File: src/rtl/cpu_pkg.sv
// Shared CPU constants and the fetch FSM encoding.
// The reset fetch address, the NOP word and the state values all live here so every stage agrees on them.
package cpu_pkg;
   localparam logic [31:0] RESET_PC_DEFAULT = 32'h0000_0000;
   localparam logic [31:0] NOP              = 32'h0000_0000;
   localparam int          ENTRY_W          = 64;

   typedef enum logic [1:0] {
      ST_IDLE    = 2'd0,
      ST_REQ     = 2'd1,
      ST_DISCARD = 2'd2
   } fetch_state_t;

   function automatic logic [31:0] align_word(input logic [31:0] addr);
      return {addr[31:2], 2'b00};
   endfunction
endpackage

File: src/rtl/fetch_unit_fifo.sv
// Two-entry instruction queue: entry = {instruction, address+4}; slot0 is always the head.
// Callers never pop when empty and never push when full, so neither case is guarded here.
module fetch_fifo
   import cpu_pkg::*;
(
   input  logic               clk,
   input  logic               rst_n,
   input  logic               push,
   input  logic               pop,
   input  logic               flush,
   input  logic [ENTRY_W-1:0] din,
   output logic [ENTRY_W-1:0] head,
   output logic [1:0]         count
);
   logic [ENTRY_W-1:0] slot0, slot1;

   always_ff @(posedge clk or negedge rst_n) begin
      if (!rst_n) begin
         slot0 <= '0;
         slot1 <= '0;
         count <= 2'd0;
      end else if (flush) begin
         count <= 2'd0;
      end else begin
         unique case ({push, pop})
            2'b10: begin
               if (count == 2'd0) slot0 <= din;
               else               slot1 <= din;
               count <= count + 2'd1;
            end
            2'b01: begin
               slot0 <= slot1;
               count <= count - 2'd1;
            end
            2'b11: begin
               // The new entry always lands behind whatever survives the pop.
               if (count == 2'd1) begin
                  slot0 <= din;
               end else begin
                  slot0 <= slot1;
                  slot1 <= din;
               end
            end
            default: ;
         endcase
      end
   end

   assign head = slot0;
endmodule

File: src/rtl/fetch_unit.sv
// Instruction fetch: one outstanding memory request feeding a two-entry queue, with branch redirect.
// A queue slot is reserved when a request issues, so the push on ack can never overflow.
module fetch_unit
   import cpu_pkg::*;
#(
   parameter logic [31:0] RESET_PC = RESET_PC_DEFAULT,
   parameter int          DEPTH    = 2
) (
   input  logic         clk_i,
   input  logic         rst_i,
   input  logic         start_i,
   input  logic         stall_i,
   input  logic         flush_i,
   input  logic [31:0]  redirect_addr_i,
   output logic         imem_req_o,
   output logic [31:0]  imem_addr_o,
   input  logic         imem_ack_i,
   input  logic [31:0]  imem_data_i,
   output logic [31:0]  inst_o,
   output logic [31:0]  pc_plus4_o,
   output logic         inst_valid_o,
   output fetch_state_t dbg_state
);
   localparam logic [2:0] DEPTH_W = 3'(DEPTH);

   fetch_state_t       state, state_next;
   logic [31:0]        fetch_pc, fetch_pc_next;
   logic [31:0]        req_addr, req_addr_next;
   logic [31:0]        redirect_pc;
   logic               push, pop;
   logic [1:0]         count;
   logic [2:0]         count_after_push;
   logic [ENTRY_W-1:0] head;

   assign redirect_pc      = align_word(redirect_addr_i);
   assign inst_valid_o     = (count != 2'd0);
   assign pop              = inst_valid_o && !stall_i && !flush_i;
   assign count_after_push = {1'b0, count} + 3'd1 - {2'b00, pop};

   always_ff @(posedge clk_i or negedge rst_i) begin
      if (!rst_i) begin
         state    <= ST_IDLE;
         fetch_pc <= RESET_PC;
         req_addr <= RESET_PC;
      end else begin
         state    <= state_next;
         fetch_pc <= fetch_pc_next;
         req_addr <= req_addr_next;
      end
   end

   always_comb begin
      state_next    = state;
      fetch_pc_next = fetch_pc;
      req_addr_next = req_addr;
      push          = 1'b0;
      unique case (state)
         ST_IDLE: begin
            if (flush_i) begin
               fetch_pc_next = redirect_pc;
            end else if (start_i && ({1'b0, count} < DEPTH_W)) begin
               state_next    = ST_REQ;
               req_addr_next = fetch_pc;
            end
         end
         ST_REQ: begin
            if (flush_i) begin
               fetch_pc_next = redirect_pc;
            end else if (imem_ack_i) begin
               push          = 1'b1;
               fetch_pc_next = fetch_pc + 32'd4;
            end
            // Flush together with ack completes the request, so there is nothing left to discard.
            if (imem_ack_i) begin
               if (start_i && (flush_i || (count_after_push < DEPTH_W))) begin
                  state_next    = ST_REQ;
                  req_addr_next = fetch_pc_next;
               end else begin
                  state_next = ST_IDLE;
               end
            end else if (flush_i) begin
               state_next = ST_DISCARD;
            end
         end
         ST_DISCARD: begin
            if (flush_i) fetch_pc_next = redirect_pc;
            if (imem_ack_i) begin
               if (start_i) begin
                  state_next    = ST_REQ;
                  req_addr_next = fetch_pc_next;
               end else begin
                  state_next = ST_IDLE;
               end
            end
         end
         default: state_next = ST_IDLE;
      endcase
   end

   fetch_fifo u_fifo (
      .clk   (clk_i),
      .rst_n (rst_i),
      .push  (push),
      .pop   (pop),
      .flush (flush_i),
      .din   ({imem_data_i, fetch_pc + 32'd4}),
      .head  (head),
      .count (count)
   );

   assign imem_req_o  = (state != ST_IDLE);
   assign imem_addr_o = req_addr;
   assign inst_o      = inst_valid_o ? head[63:32] : NOP;
   assign pc_plus4_o  = inst_valid_o ? head[31:0]  : 32'h0;
   assign dbg_state   = state;
endmodule

File: config.mk
export PLATFORM = ihp-sg13g2
export DESIGN_NAME = fetch_unit
export DESIGN_NICKNAME = d
export VERILOG_FILES = /design/src/rtl/cpu_pkg.sv /design/src/rtl/fetch_unit_fifo.sv /design/src/rtl/fetch_unit.sv
export SDC_FILE = /design/constraint.sdc
export NUM_CORES = 1
export LEC_CHECK = 0
export BUFFER_PORTS_ARGS = -buffer_cell sg13g2_buf_4
export CORE_ASPECT_RATIO = 1.2
export CORE_UTILIZATION = 55
export DETAILED_ROUTE_END_ITERATION = 10
export PLACE_DENSITY_LB_ADDON = 0.25
export SYNTH_ARGS = -nofsm -noshare
export SYNTH_HDL_FRONTEND = slang
export SYNTH_HIERARCHICAL = 1
export SYNTH_SLANG_ARGS = --single-unit
File: constraint.sdc
create_clock -name clk_i -period 4.4 [get_ports clk_i]
set_input_delay 1.1 -clock clk_i [delete_from_list [all_inputs] [get_ports clk_i]]
set_output_delay 1.1 -clock clk_i [all_outputs]
set_load 0.03 [all_outputs]
==> flow_metrics.py, run 1 <==
metrics = {
    "sta": {
        "skew_ns": 0.0297,
        "relSlewSlack_pct": 72.8,
        "worst_pin_slew_ns": 0.683,
        "max_freq_mhz": 346,
        "fin_tns_setup_ns": 0,
        "period_share_pct": 65.6,
        "finalCriticalPeriod_ns": 2.89,
        "setup_ws_ns": 1.51,
        "rsz0062_at_grt": "false",
        "finalSetupViolations": 0,
        "fanout_violations": 1,
        "slew_violations": 0,
        "final_hold_viol_count": 0,
    },
    "clock_network": {
        "clock_sinks": 196,
        "cts_tree": "built",
        "path_clk_slew_ns": 0.03,
        "clock_latency_ns": 0.39,
        "cts_hold_buf": 0,
        "h-tree-depth": 5,
        "cts_buffers": 49,
        "clk_root_buffer_cell": "buf_8",
        "ctsResizeCount": 0,
        "cts_setup_buffers": 0,
        "cts.path.max_buffers": 3,
    },
    "power_and_ir_drop": {
        "p_switching_mw": 2.15,
        "power_frac_clock_pct": 21.4,
        "power.internal_mw": 5.53,
        "power_density_nw_per_um2": 304,
        "p_seq_share_pct": 47.8,
        "power.leakage_nw": 1040,
        "swShare_pct": 28.0,
        "p_comb_share_pct": 30.8,
        "peakVddDrop_mv": 6.21,
    },
    "logic_synthesis": {
        "syn_inst": 1227,
        "synth-seq-cells": 196,
        "synth_top_area_share_pct": 44.4,
        "ys_warn_count": 4,
        "synth.area.top_cells": "dfrbpq_1 44%, mux2_1 17%, o21ai_1 3.3%",
        "synth_area_leader_cell": "dfrbpq_1",
        "ys_types": 37,
        "synth_area_um2": 21600,
        "syn_area_per_cell_um2": 17.6,
        "synth_ff_type": "dfrbpq_1",
        "synth_common_cells": "207 x mux2_1, 196 x dfrbpq_1, 78 x o21ai_1",
        "ys_seq_area_share_pct": 44.4,
        "synth.most_common_cell": "mux2_1",
        "synth_fp_nets": 1297,
    },
    "floorplan": {
        "die_x_um": 216,
        "dieArea_um2": 54500,
        "top_level_ports": 170,
        "taps": 0,
        "rows": 57,
        "die_h_um": 252,
        "core_um2": 38900,
        "start_util_pct": 55.6,
    },
    "routing": {
        "drt-total-wl_um": 48300,
        "firstDrtPassIters": 4,
        "drc": 0,
        "routedWlPerCell_um": 32.5,
        "via_count": 10200,
        "final_antenna_net_count": 0,
        "drt_iter0_drc": 797,
        "routed_via_density": 6.88,
    },
    "global_routing": {
        "grt_max_degree": 17,
        "overflow": 0,
        "grt_pass1_vias": 10300,
        "track_usage_pct": 11.6,
        "antenna_found_initial": 0,
        "grt_pass1_wl_um": 74600,
    },
    "place": {
        "globalplace.congestion": 0.536,
        "dp_slack_ns": 1.25,
        "io_buffers": 167,
        "hpwl_um": 37700,
    },
    "finish": {
        "syn_to_final_growth_pct": 16.9,
        "fin_nets": 1553,
        "drive_gt1_share_pct": 15.8,
        "diodes": 0,
    },
    "run_status": {
        "status": "finished, violations left",
        "failed_checks": "fanout limit",
    },
    "critical_path": {
        "worstPathMaxFanout": 8,
        "crit_path_start_kind": "flop",
        "crit_path_end_kind": "output port",
        "crit_type": "reg2out",
        "cp.required_ns": 3.30,
        "crit_arrival_ns": 1.79,
    },
    "hold_path": {
        "hp-class": "reg2reg",
    },
    "flow_run": {
        "maxCapViolCount": 0,
    },
}
## critical path, stage by stage, from the launching register on
cell and delay [ns]:
dfrbpq_1 0.26, or2_1 0.24, buf_1 0.19, buf_1 0.15, buf_1 0.17, buf_1 0.17
and2_1 0.12, buf_4 0.11
## metal layers
metal / share of wire, % / GRT usage [%] / vias up / routed length [um]
Metal5: 0.066 / 0 / - / 32
Metal4: 6.3 / 0.625 / 8 / 3020
Metal3: 45 / 18.4 / 447 / 21500
Metal1: - / - / 5000 / -
Metal2: 49 / 28.7 / 4765 / 23700
## per-stage QoR
step	utilization (%)	std cells	hold WS, ns	power (mW)	area, um2
global placement	61.1	1432	0.275	5.97	23800
floorplan	-	1227	0.276	5.25	21600
global route	65.0	1485	0.311	8.03	25300
detailed placement	61.1	1432	0.279	6.03	23800
finish	65.0	1485	0.285	7.69	25300
CTS	65.0	1485	0.288	7.69	25300
## sequential cells by signal (all words and copies together), names as in the netlist
register      count
u_fifo/head      64
u_fifo/slot1     64
fetch_pc         32
imem_addr_o      32
dbg_state         2
u_fifo/count      2
## cells in the final DEF, fill, tap and decap left out, types with 5 or more instances in the layout
master and instances:
nand2b_1 21, a22oi_1 49, o21ai_1 78, xor2_1 15, nor4_1 14, buf_16 16, nand3b_1 9, a21o_1 14
a21oi_1 40, nor2b_1 13, buf_1 157, or3_1 5, or2_1 6, a221oi_1 33, and2_1 76, dfrbpq_1 196
mux2_1 207, buf_2 5, nor3_1 20, buf_8 34, inv_1 56, nand4_1 29, nand2_1 74, xnor2_1 27
and3_1 12, buf_4 167, nand3_1 41, nor2_1 51
## power groups by stage
stage	logic, mW	registers [mW]	clock network (mW)
floorplan	1.55	3.69	0
global placement	2.29	3.68	0
detailed placement	2.34	3.70	0
CTS	2.36	3.68	1.65
global route	2.56	3.73	1.74
finish	2.36	3.68	1.65
## kinds of logic (layout without fill, tap and decap cells)
group | Yosys count | after routing | synth area share, %
flops | 196 | 196 | 44.4
xor+xnor | 42 | 42 | 2.82
compound gates | 214 | 214 | 10.4
mux | 207 | 207 | 17.4
simple gates | 391 | 391 | 16.7
buf+inv | 177 | 435 | 8.25
## layout make-up
cell class / instances / area [um2]
Sequential cell: 196 / 9600
Clock inverter: 4 / 21.8
Inverter: 52 / 283
Fill cell: 1899 / 13600
Clock buffer: 49 / 1500
Timing Repair Buffer: 330 / 3630
Multi-Input combinational cell: 854 / 10200
## worst paths after layout
| kind | startpoint | to | slack, ns | cells after the start |
|---|---|---|---|---|
| max in group asynchronous | rst_i | u_fifo/slot1[60] | 2.40 | 6 |
| min reg2reg | imem_addr_o[12] | imem_addr_o[12] | 0.29 | 2 |
| max | u_fifo/count[1] | inst_o[8] | 1.51 | 7 |
| max reg2reg | u_fifo/count[1] | u_fifo/slot1[37] | 1.90 | 8 |
| min | imem_addr_o[12] | imem_addr_o[12] | 0.29 | 2 |
| min in group asynchronous | rst_i | u_fifo/head[13] | 1.07 | 2 |
No activity file was read; power rests on OpenSTA's default activity.
==> run 2: changes to the inputs <==
--- a/config.mk
+++ b/config.mk
@@ -7,7 +7,7 @@
 export LEC_CHECK = 0
 export BUFFER_PORTS_ARGS = -buffer_cell sg13g2_buf_4
 export CORE_ASPECT_RATIO = 1.2
-export CORE_UTILIZATION = 55
+export CORE_UTILIZATION = 53
 export DETAILED_ROUTE_END_ITERATION = 10
 export PLACE_DENSITY_LB_ADDON = 0.25
 export SYNTH_ARGS = -nofsm -noshare
==> constraint.sdc (replaced) <==
create_clock -name clk_i -period 2.3 [get_ports clk_i]
set_input_delay 0.575 -clock clk_i [delete_from_list [all_inputs] [get_ports clk_i]]
set_output_delay 0.575 -clock clk_i [all_outputs]
set_load 0.03 [all_outputs]
==> run 2 against run 1 <==
Effect of this change: the run still ends with fanout limit unresolved; routed wire length grew 1.6%; count of clock-buffer cells in the layout is the same; via count grew 0.95%; global-route usage shrank 0.13 points; highest routed layer unchanged; clock power grew 89%.
==> flow_metrics.py, run 2 (synthesis gave the netlist of run 1 again) <==
metrics = {
    "sta": {
        "finalSetupViolations": 0,
        "period_share_pct": 89.8,
        "rsz0062_at_grt": "false",
        "setup_ws_ns": 0.234,
        "final_hold_viol_count": 0,
        "fin_tns_setup_ns": 0,
        "slew_violations": 0,
        "max_freq_mhz": 484,
        "skew_ns": 0.0331,
        "fanout_violations": 1,
        "worst_pin_slew_ns": 0.469,
        "finalCriticalPeriod_ns": 2.07,
        "relSlewSlack_pct": 81.3,
    },
    "power_and_ir_drop": {
        "p_comb_share_pct": 31.2,
        "peakVddDrop_mv": 8.58,
        "power.internal_mw": 10.6,
        "power.leakage_nw": 1100,
        "power_frac_clock_pct": 21.1,
        "p_seq_share_pct": 47.7,
        "power_density_nw_per_um2": 577,
        "p_switching_mw": 4.12,
        "swShare_pct": 27.9,
    },
    "finish": {
        "diodes": 0,
        "final_common_cell": "mux2_1",
        "final_core_util_pct": 63.5,
        "syn_to_final_growth_pct": 18.3,
        "drive_gt1_share_pct": 16.8,
        "fin_area_um2": 25600,
        "multi_input_area_um2": 10200,
        "layout_common_cells": "207 x mux2_1, 196 x dfrbpq_1, 170 x buf_4",
        "fill_cells": 2027,
        "layout.area.seq_um2": 9600,
        "fin_nets": 1580,
    },
    "floorplan": {
        "taps": 0,
        "top_level_ports": 170,
        "core_um2": 40300,
        "rows": 58,
        "dieArea_um2": 56200,
        "die_h_um": 256,
        "die_x_um": 219,
        "start_util_pct": 53.7,
    },
    "clock_network": {
        "cts_buffers": 49,
        "ctsResizeCount": 0,
        "cts_hold_buf": 0,
        "cts.path.max_buffers": 3,
        "cts_tree": "built",
        "h-tree-depth": 5,
        "clock_latency_ns": 0.39,
        "cts_setup_buffers": 0,
        "clock_sinks": 196,
        "clk_root_buffer_cell": "buf_8",
        "path_clk_slew_ns": 0.03,
    },
    "place": {
        "globalplace.congestion": 0.518,
        "hpwl_um": 38700,
        "dpl_cell_area_um2": 24100,
        "dp_slack_ns": 0.191,
        "io_buffers": 167,
    },
    "routing": {
        "drt-total-wl_um": 49100,
        "drc": 0,
        "drt_iter0_drc": 735,
        "final_antenna_net_count": 0,
        "firstDrtPassIters": 5,
        "routed_via_density": 6.82,
        "via_count": 10300,
        "routedWlPerCell_um": 32.5,
    },
    "critical_path": {
        "crit_path_end_kind": "output port",
        "cp_common_cell": "buf_1",
        "slowest_delay_ns": 0.26,
        "cp_cell_sequence": "or2_1, buf_1, buf_1, and2_1, buf_4",
        "crit_path_start_kind": "flop",
        "worstPathMaxFanout": 7,
        "crit_type": "reg2out",
        "crit_arrival_ns": 1.49,
        "crit_slowest_cell": "dfrbpq_1",
        "cp.required_ns": 1.73,
    },
    "run_status": {
        "failed_checks": "fanout limit",
        "status": "finished, violations left",
    },
    "flow_run": {
        "maxCapViolCount": 0,
    },
    "global_routing": {
        "grt_max_degree": 17,
        "overflow": 0,
        "antenna_found_initial": 0,
        "grt_pass1_vias": 10200,
        "track_usage_pct": 11.5,
        "grt_pass1_wl_um": 74700,
    },
    "hold_path": {
        "hp-class": "reg2reg",
    },
}
[run 2: cell count changes in the layout (fill, tap and decap cells not counted)]
cell	previous run	this run
buf_8	34	38
buf_2	5	17
buf_1	157	165
buf_4	167	170
[run 2: critical path, delay by kind of cell, from the launching register on]
family	cells	cell delay, ns
buf+inv	3	0.53
flops	1	0.26
simple gates	2	0.33
[run 2: through the flow]
stage	hold slack (ns)	total power, mW	std cells
after floorplan	0.276	10.0	1227
after global placement	0.275	11.5	1459
after detailed placement	0.282	11.6	1459
after CTS	0.291	14.8	1512
after global routing	0.265	15.5	1512
final	0.290	14.8	1512
[run 2: layout make-up]
class / instances / share of cell area (%)
repair buffers: 357 / 15.4
multi-input cells: 854 / 40.0
clock inverters: 4 / 0.0851
clock buffers: 49 / 5.88
inverters: 52 / 1.11
flip-flops and latches: 196 / 37.5
[run 2: power by group through the flow]
stage	Sequential (mW)	Combinational, mW	Clock [mW]
global placement	7.04	4.48	0
detailed placement	7.07	4.56	0
finish	7.04	4.60	3.12
global route	7.15	4.99	3.31
floorplan	7.07	2.97	0
CTS	7.04	4.60	3.14
[run 2: worst paths after layout]
path | startpoint | end | slack [ns] | depth (start not counted)
worst max-delay path | u_fifo/count[1] | inst_o[29] | 0.23 | 5
worst min-delay path | imem_addr_o[3] | imem_addr_o[3] | 0.29 | 2
worst max register to register | fetch_pc[18] | u_fifo/head[23] | 0.37 | 7
worst min register to register | imem_addr_o[3] | imem_addr_o[3] | 0.29 | 2
max in group asynchronous | rst_i | dbg_state[0] | 1.22 | 4
min in group asynchronous | rst_i | u_fifo/slot1[19] | 0.57 | 2
[run 2: routing by layer]
metal	up-vias	wire length (um)	GRT usage [%]
Metal4	15	3180	0.822
Metal5	-	108	0
Metal2	4768	24100	28.6
Metal3	480	21700	17.8
Metal1	5054	-	-
==> run 3: changes to the inputs <==
--- a/config.mk
+++ b/config.mk
@@ -7,7 +7,7 @@
 export LEC_CHECK = 0
 export BUFFER_PORTS_ARGS = -buffer_cell sg13g2_buf_4
 export CORE_ASPECT_RATIO = 1.2
-export CORE_UTILIZATION = 53
+export CORE_UTILIZATION = 50
 export DETAILED_ROUTE_END_ITERATION = 10
 export PLACE_DENSITY_LB_ADDON = 0.25
 export SYNTH_ARGS = -nofsm -noshare
==> run 3 against run 2 <==
Effect of this change: the run still ends with fanout limit unresolved; sequential power about the same; final cell count up 0.53%; non-clock buffer count grew 8; flip-flop and latch count is the same; global-route usage down 0.46 points; critical path type unchanged.
==> flow_metrics.py, run 3 (synthesis gave the netlist of run 1 again) <==
metrics = {
    "sta": {
        "setup_ws_ns": 0.177,
        "rsz0062_at_grt": "false",
        "max_freq_mhz": 471,
        "finalSetupViolations": 0,
        "finalCriticalPeriod_ns": 2.12,
        "fin_tns_setup_ns": 0,
        "slew_violations": 0,
        "final_hold_viol_count": 0,
        "fanout_violations": 1,
        "period_share_pct": 92.3,
        "worst_pin_slew_ns": 0.435,
        "relSlewSlack_pct": 82.7,
        "hold_slack_ns": 0.292,
        "skew_ns": 0.0202,
    },
    "critical_path": {
        "slowest_delay_ns": 0.28,
        "crit_buf_inv": 3,
        "worstPathMaxFanout": 8,
        "rr_worst_depth": 8,
        "cp_common_cell": "buf_1",
        "cp.required_ns": 1.73,
        "worst-path-stages": 5,
        "crit_path_end_kind": "output port",
        "crit_type": "reg2out",
        "crit_path_start_kind": "flop",
        "crit_arrival_ns": 1.55,
        "crit_slowest_cell": "dfrbpq_1",
        "crit_family": "buffers and inverters",
        "cp_cell_sequence": "or2_2, buf_1, buf_1, and2_1, buf_4",
    },
    "place": {
        "dp_slack_ns": 0.184,
        "globalplace.congestion": 0.540,
        "hpwl_um": 38900,
        "io_buffers": 167,
    },
    "routing": {
        "routed_via_density": 6.78,
        "drc": 0,
        "firstDrtPassIters": 5,
        "drt-total-wl_um": 49600,
        "final_antenna_net_count": 0,
        "routedWlPerCell_um": 32.6,
        "via_count": 10300,
        "drt_iter0_drc": 802,
    },
    "clock_network": {
        "path_clk_slew_ns": 0.03,
        "cts_setup_buffers": 0,
        "clock_sinks": 196,
        "cts_buffers": 49,
        "cts.path.max_buffers": 3,
        "clk_root_buffer_cell": "buf_8",
        "h-tree-depth": 5,
        "cts_tree": "built",
        "clock_latency_ns": 0.39,
    },
    "floorplan": {
        "rows": 59,
        "die_x_um": 225,
        "start_util_pct": 51.3,
        "taps": 0,
        "dieArea_um2": 59100,
        "top_level_ports": 170,
        "die_h_um": 263,
        "core_um2": 42200,
    },
    "power_and_ir_drop": {
        "power_mw": 14.8,
        "peakVddDrop_mv": 6.11,
        "power.leakage_nw": 1230,
        "power_density_nw_per_um2": 577,
    },
    "finish": {
        "diodes": 0,
        "final_core_util_pct": 60.8,
        "layout_common_cells": "207 x mux2_1, 196 x dfrbpq_1, 181 x buf_1",
        "fill_cells": 2132,
        "final_common_cell": "mux2_1",
        "layout.area.seq_um2": 9600,
        "syn_to_final_growth_pct": 18.5,
        "drive_gt1_share_pct": 16.3,
        "fin_nets": 1588,
        "multi_input_area_um2": 10200,
    },
    "hold_path": {
        "whs_path_depth": 2,
        "hp-class": "reg2reg",
    },
    "global_routing": {
        "grt_pass1_wl_um": 75600,
        "antenna_found_initial": 0,
        "track_usage_pct": 11.1,
        "grt_pass1_vias": 10300,
        "overflow": 0,
        "grt_max_degree": 17,
    },
    "flow_run": {
        "maxCapViolCount": 0,
    },
    "run_status": {
        "status": "finished, violations left",
        "failed_checks": "fanout limit",
    },
}
-- run 3: cell count changes in the layout (fill, tap and decap cells not counted), sizes merged --
cell | before | now
buf | 406 | 414
-- run 3: through the flow --
stage | instance area [um2] | std cells
after CTS | 25600 | 1520
final | 25600 | 1520
after detailed placement | 24100 | 1467
after global placement | 24100 | 1467
after global routing | 25600 | 1520
after floorplan | 21600 | 1227
-- run 3: per-layer routing --
metal	routed length [um]	up-vias	track usage [%]
Metal1	-	5070	-
Metal2	24700	4811	27.2
Metal3	22300	407	17.5
Metal4	2490	13	0.648
Metal5	102	-	0.0527
-- run 3: power breakdown --
part / internal, mW / switching [mW]
sequential: 6.49 / 0.541
clock: 2.07 / 1.08
combinational: 2.07 / 2.53
-- run 3: cell type report --
type	count	area share, %
Multi-Input combinational cell	854	40.0
Sequential cell	196	37.5
Timing Repair Buffer	365	15.5
Clock buffer	49	5.87
Inverter	52	1.10
Clock inverter	4	0.0850
-- run 3: worst paths after layout --
kind,start,end,slack (ns)
max,u_fifo/count[0],pc_plus4_o[7],0.18
min in group asynchronous,rst_i,fetch_pc[17],0.53
min reg2reg,imem_addr_o[3],imem_addr_o[3],0.29
min,imem_addr_o[3],imem_addr_o[3],0.29
max reg2reg,fetch_pc[18],u_fifo/head[29],0.48
max in group asynchronous,rst_i,u_fifo/slot1[50],1.22
-- run 3: worst reg2reg max path, delay by kind of cell (launching register included) --
kind,cells,stage delay [ns]
mux,2,0.30
buf+inv,2,0.32
simple gates,3,0.60
xor+xnor,1,0.22
flops,1,0.26
-- run 3: timing repair --
| action | CTS | global route |
|---|---|---|
| setup endpoints to repair | 0 | 32 |
| resized for setup | 0 | 1 |
| hold buffers | 0 | 0 |
